`config.mk`:
```
export PLATFORM = asap7
export DESIGN_NAME = sd_dma_master
export DESIGN_NICKNAME = d
export VERILOG_FILES = /design/src/rtl/sd_dma_pkg.sv /design/src/rtl/sd_dma_master.sv
export SDC_FILE = /design/constraint.sdc
export NUM_CORES = 1
export LEC_CHECK = 0
export BUFFER_PORTS_ARGS = -buffer_cell BUFx2_ASAP7_75t_R
export CORE_ASPECT_RATIO = 0.6
export CORE_MARGIN = 0.5
export CORE_UTILIZATION = 56
export CORNER = BC
export DETAILED_ROUTE_END_ITERATION = 16
export PLACE_DENSITY = 0.91
export SLEW_MARGIN = 20
export SYNTH_ARGS = -nofsm -noshare
export SYNTH_HDL_FRONTEND = slang
export SYNTH_SLANG_ARGS = --single-unit
```
`constraint.sdc`:
```
# times in ps, capacitances in fF
create_clock -name wb_clk -period 360 [get_ports wb_clk]
set_input_delay 18 -clock wb_clk [delete_from_list [all_inputs] [get_ports wb_clk]]
set_output_delay 18 -clock wb_clk [all_outputs]
set_load 1 [all_outputs]
```
`src/rtl/sd_dma_pkg.sv`:
```
// Shared types and constants for the SD Wishbone DMA master.
// Holds the FSM state encoding, transfer direction codes and default FIFO port address.
// No logic lives here.
package sd_dma_pkg;

  typedef enum logic [2:0] {
    ST_IDLE,
    ST_WAIT_SRC,
    ST_RD,
    ST_WAIT_DST,
    ST_WR,
    ST_FIN
  } state_e;

  localparam logic DIR_RX = 1'b0;  // FIFO -> memory
  localparam logic DIR_TX = 1'b1;  // memory -> FIFO

  localparam logic [31:0] DEF_FIFO_ADDR = 32'h0000_0080;

endpackage

```
`src/rtl/sd_dma_master.sv`:
```
// Single-channel Wishbone master DMA between system memory and the SD FIFO filler data port.
// Latency: start to first cyc 2 cycles; 6 cycles per word with a zero-wait slave; last WR ack to done 1 cycle.
// Backpressure: waits (bus idle) on fifo_empty_i before FIFO reads and fifo_full_i before FIFO writes.
module sd_dma_master
  import sd_dma_pkg::*;
#(
  parameter logic [31:0] FIFO_ADDR = DEF_FIFO_ADDR,
  parameter int          LEN_W     = 16
) (
  input  logic             wb_clk,
  input  logic             rst,
  input  logic             start_i,
  input  logic             dir_i,
  input  logic [31:0]      mem_adr_i,
  input  logic [LEN_W-1:0] len_i,
  input  logic             abort_i,
  input  logic             fifo_full_i,
  input  logic             fifo_empty_i,
  output logic [31:0]      wb_adr_o,
  output logic [31:0]      wb_dat_o,
  input  logic [31:0]      wb_dat_i,
  output logic             wb_we_o,
  output logic             wb_cyc_o,
  output logic             wb_stb_o,
  input  logic             wb_ack_i,
  input  logic             wb_err_i,
  output logic             busy_o,
  output logic             done_o,
  output logic             err_o,
  output logic [LEN_W-1:0] words_o
);

  state_e           state_q;
  logic             dir_q;
  logic [31:0]      mem_adr_q;
  logic [LEN_W-1:0] len_q;
  logic [LEN_W-1:0] words_q;
  logic [31:0]      dat_q;      // holding word, driven straight onto wb_dat_o
  logic [31:0]      adr_q;
  logic             we_q;
  logic             cyc_q;
  logic             busy_q;
  logic             done_q;
  logic             err_q;
  logic             abort_pend_q; // abort seen while a read word is still owed to the destination

  logic [LEN_W-1:0] words_d;
  logic [31:0]      mem_adr_d;
  logic             last_word;
  logic             src_rdy;
  logic             dst_rdy;

  assign words_d   = words_q + LEN_W'(1);
  assign mem_adr_d = mem_adr_q + 32'd4;   // wraps naturally modulo 2^32
  assign last_word = (words_d == len_q);
  assign src_rdy   = (dir_q == DIR_TX) || !fifo_empty_i;
  assign dst_rdy   = (dir_q == DIR_RX) || !fifo_full_i;

  // Transfer FSM with all bus and status outputs registered alongside the state.
  always_ff @(posedge wb_clk) begin
    if (rst) begin
      state_q      <= ST_IDLE;
      dir_q        <= DIR_RX;
      mem_adr_q    <= '0;
      len_q        <= '0;
      words_q      <= '0;
      dat_q        <= '0;
      adr_q        <= '0;
      we_q         <= 1'b0;
      cyc_q        <= 1'b0;
      busy_q       <= 1'b0;
      done_q       <= 1'b0;
      err_q        <= 1'b0;
      abort_pend_q <= 1'b0;
    end else begin
      done_q <= 1'b0;
      case (state_q)
        ST_IDLE: begin
          if (start_i) begin
            dir_q        <= dir_i;
            mem_adr_q    <= mem_adr_i & ~32'h3;
            len_q        <= len_i;
            words_q      <= '0;
            err_q        <= 1'b0;
            abort_pend_q <= 1'b0;
            busy_q       <= 1'b1;
            state_q      <= (len_i == '0) ? ST_FIN : ST_WAIT_SRC;
          end
        end
        ST_WAIT_SRC: begin
          if (abort_i) begin
            state_q <= ST_FIN;
          end else if (src_rdy) begin
            state_q <= ST_RD;
            cyc_q   <= 1'b1;
            we_q    <= 1'b0;
            adr_q   <= (dir_q == DIR_TX) ? mem_adr_q : FIFO_ADDR;
          end
        end
        ST_RD: begin
          if (wb_err_i) begin
            cyc_q   <= 1'b0;
            err_q   <= 1'b1;
            state_q <= ST_FIN;
          end else if (wb_ack_i) begin
            cyc_q   <= 1'b0;
            dat_q   <= wb_dat_i;
            state_q <= ST_WAIT_DST;
            if (dir_q == DIR_TX) mem_adr_q <= mem_adr_d;
          end
        end
        ST_WAIT_DST: begin
          // The held word is always delivered; an abort here is honoured after its write.
          if (abort_i) abort_pend_q <= 1'b1;
          if (dst_rdy) begin
            state_q <= ST_WR;
            cyc_q   <= 1'b1;
            we_q    <= 1'b1;
            adr_q   <= (dir_q == DIR_TX) ? FIFO_ADDR : mem_adr_q;
          end
        end
        ST_WR: begin
          if (wb_err_i) begin
            cyc_q   <= 1'b0;
            we_q    <= 1'b0;
            err_q   <= 1'b1;
            state_q <= ST_FIN;
          end else if (wb_ack_i) begin
            cyc_q   <= 1'b0;
            we_q    <= 1'b0;
            words_q <= words_d;
            if (dir_q == DIR_RX) mem_adr_q <= mem_adr_d;
            state_q <= (last_word || abort_i || abort_pend_q) ? ST_FIN : ST_WAIT_SRC;
          end
        end
        ST_FIN: begin
          done_q  <= 1'b1;
          busy_q  <= 1'b0;
          state_q <= ST_IDLE;
        end
        default: begin
          state_q <= ST_IDLE;
          cyc_q   <= 1'b0;
          busy_q  <= 1'b0;
        end
      endcase
    end
  end

  assign wb_adr_o = adr_q;
  assign wb_dat_o = dat_q;
  assign wb_we_o  = we_q;
  assign wb_cyc_o = cyc_q;
  assign wb_stb_o = cyc_q;
  assign busy_o   = busy_q;
  assign done_o   = done_q;
  assign err_o    = err_q;
  assign words_o  = words_q;

endmodule

```
==> impl_metrics.ini <==
[cts]
cts_buffers = 17
clock_sinks = 135
cts-resized-gates = 0
h-tree-depth = 4
cts_tree = built
insertion_delay_ps = 63
cts_root_buf = BUFx4
cts_buffer_depth = 2
clkTransAtPathRegs_ps = 13

[synth]
synthTopCellsByArea = DFFHQNx1, OA211x2, NAND2x1
synth.avg_cell_area_um2 = 0.1217
postSynthCellCount = 863
post-synth-top-area-fraction_pct = 37.48
yosysMostFrequentCell = DFFHQNx1
yosys.area.top_type = DFFHQNx1
yosys-top-cells-count = DFFHQNx1, INVx1, NAND2x1
synth_fp_nets = 952
yosysUniqueCellTypes = 36
ys_ff_latch = 135
syn-cell-area_um2 = 105.0
synthFlopType = DFFHQNx1
postSynth.asyncResetShare_pct = 0
ys.warnings.count = 1
yosysSeqAreaShare_pct = 37.48

[layout]
drive_gt1_share_pct = 47.87
diodes = 0
area_growth_pct = 28.42
final_cell_area_um2 = 134.9
fin_nets = 1275
fillers = 863

[global_route]
grt_pass1_wl_um = 4123
busiest_layer = M2
grt_max_degree = 78
grt_usage_pct = 14.83
m4_usage_pct = 5.559
gr-usage-m2_pct = 35.71
grt_pass1_vias = 8559
grt_overflow = 0
m3_usage_pct = 28.07

[detailed_routing]
first_pass_iters = 4
ant_nets = 0
drc = 0
drt-total-wl_um = 2642
vias_per_cell = 7.367
wl_per_cell_um = 2.072
route.vias.total = 9393
drt_iter0_drc = 239

[setup_path]
cp.required_ps = 412
startpoint_type = register
endpoint_kind = register
worstPathArrival_ps = 351
r2r_setup_slack_ps = 61
path_max_fanout = 15
critPathKind = reg2reg

[hold_path]
hold_class = in2reg

[power_and_ir_drop]
pwr-share-comb_pct = 26.4
pwr_density_cell_nw_per_um2 = 13370
p_clk_share_pct = 34.8
p_leak_nw = 87.02
vdd_ir_drop_max_mv = 5.818
p_seq_share_pct = 38.9
p_int_mw = 1.259
p_sw_share_pct = 30.20
p_sw_mw = 0.5447

[outcome]
status = complete, no violations

[sta]
fmax_ghz = 3.348
tns_ps = 0
hold_viol_final = 0
setup_viol = 0
grt_setup_unrepaired = no
slew_headroom_pct = 43.37
clock_skew_ps = 4.328
drv_slew = 0
setup_ws_ps = 61.28
min_period_over_period_pct = 82.98
worstMarginPinSlew_ps = 181.2
fin_crit_ps = 298.7

[placement]
dp_hpwl_um = 1571
place_congestion = 0.5977
postPlaceCellArea_um2 = 115.9
portBuffers = 172
post-place-ws_ps = 64.28

[floorplan]
start_util_pct = 56.65
coreArea_um2 = 185.4
die_w_um = 18.68
rows = 39
die_area_um2 = 216.8
io_pins = 175
die_h_um = 11.61

[run]
maxCapViolCount = 0
==> critical path, cell delays in order (launching register included) <==
cell and delay [ps]:
DFFHQNx1 59, OR5x1 70, OR3x1 49, OR2x2 27, XNOR2x2 21, AND5x1 30
AO21x1 14, AO21x1 14
==> through the flow <==
step	power, mW	hold WS [ps]	cells	utilization (%)
floorplan	1.085	22.66	863	-
global placement	1.134	36.12	1058	62.52
detailed placement	1.139	37.15	1058	62.52
CTS	1.792	0.01108	1272	72.64
global route	1.841	0.09457	1275	72.75
finish	1.804	1.472	1275	72.75
==> layout by cell type, fill, tap and decap left out, types with 18 or more instances in the layout <==
master	netlist	layout
BUFx2	63	359
DFFHQNx1	135	135
INVx1	128	128
NAND2x1	73	73
OA211x2	64	64
OR3x1	65	64
AO21x1	57	57
OA21x2	50	50
NOR2x1	48	48
XNOR2x2	24	24
AOI21x1	18	18
OR4x1	18	18
AND2x2	18	18
==> worst paths after layout <==
kind                            startpoint                         end  cells after the start
setup reg to reg   words_o[0]$_SDFFE_PP0P_     state_q[2]$_SDFFE_PP0P_                      7
hold reg to reg   wb_adr_o[1]$_SDFFE_PP0P_    wb_adr_o[1]$_SDFFE_PP0P_                      2
setup / recovery   words_o[0]$_SDFFE_PP0P_     state_q[2]$_SDFFE_PP0P_                      7
hold / removal               mem_adr_i[30]  mem_adr_q[30]$_SDFFE_PP0P_                      4
==> state kept, by name, summed over array words and instances (netlist names) <==
signal        count
abort_pend_q      1
busy_o            1
dir_q             1
done_o            1
err_o             1
len_q            16
mem_adr_q        30
state_q           3
wb_adr_o         31
wb_cyc_o          1
wb_dat_o         32
wb_we_o           1
words_o          16
==> power groups by stage <==
stage	registers [mW]	clock network [mW]	logic [mW]
after floorplan	0.708	0	0.377
after global placement	0.716	0	0.418
after detailed placement	0.717	0	0.423
after CTS	0.700	0.625	0.467
after global routing	0.703	0.645	0.493
final	0.701	0.627	0.476
==> logic make-up (layout without fill, tap and decap cells) <==
| group | after synthesis | count (layout) | synth area share, % |
|---|---|---|---|
| XOR/XNOR | 27 | 27 | 4.123 |
| flip-flops | 135 | 135 | 37.48 |
| AND/OR/NAND/NOR | 267 | 267 | 23.24 |
| buffers and inverters | 195 | 529 | 10.20 |
| AO/OA/AOI/OAI | 239 | 239 | 24.95 |
==> cell type report <==
cell class	instances	area [µm²]	area share (%)
Clock inverter	8	0.7144	0.5297
Multi-Input combinational cell	533	54.95	40.75
Timing Repair Buffer	371	27.34	20.27
Clock buffer	22	4.622	3.427
Inverter	128	5.599	4.151
Tap cell	78	2.274	1.686
Sequential cell	135	39.37	29.19
==> what timing repair did <==
action,CTS,global route
setup buffers,0,0
endpoints found under the hold margin,83,3
hold buffers,184,3
==> per-layer routing <==
layer / vias up / wire length (µm) / part of all wire [%]
M3: 810 / 1209 / 46
M7: - / 0 / 0
M1: 3572 / - / -
M2: 4902 / 973 / 37
M4: 109 / 385 / 15
M5: 0 / 74 / 2.8
M6: 0 / 0 / 0
Power figures use the tool's default switching activity.
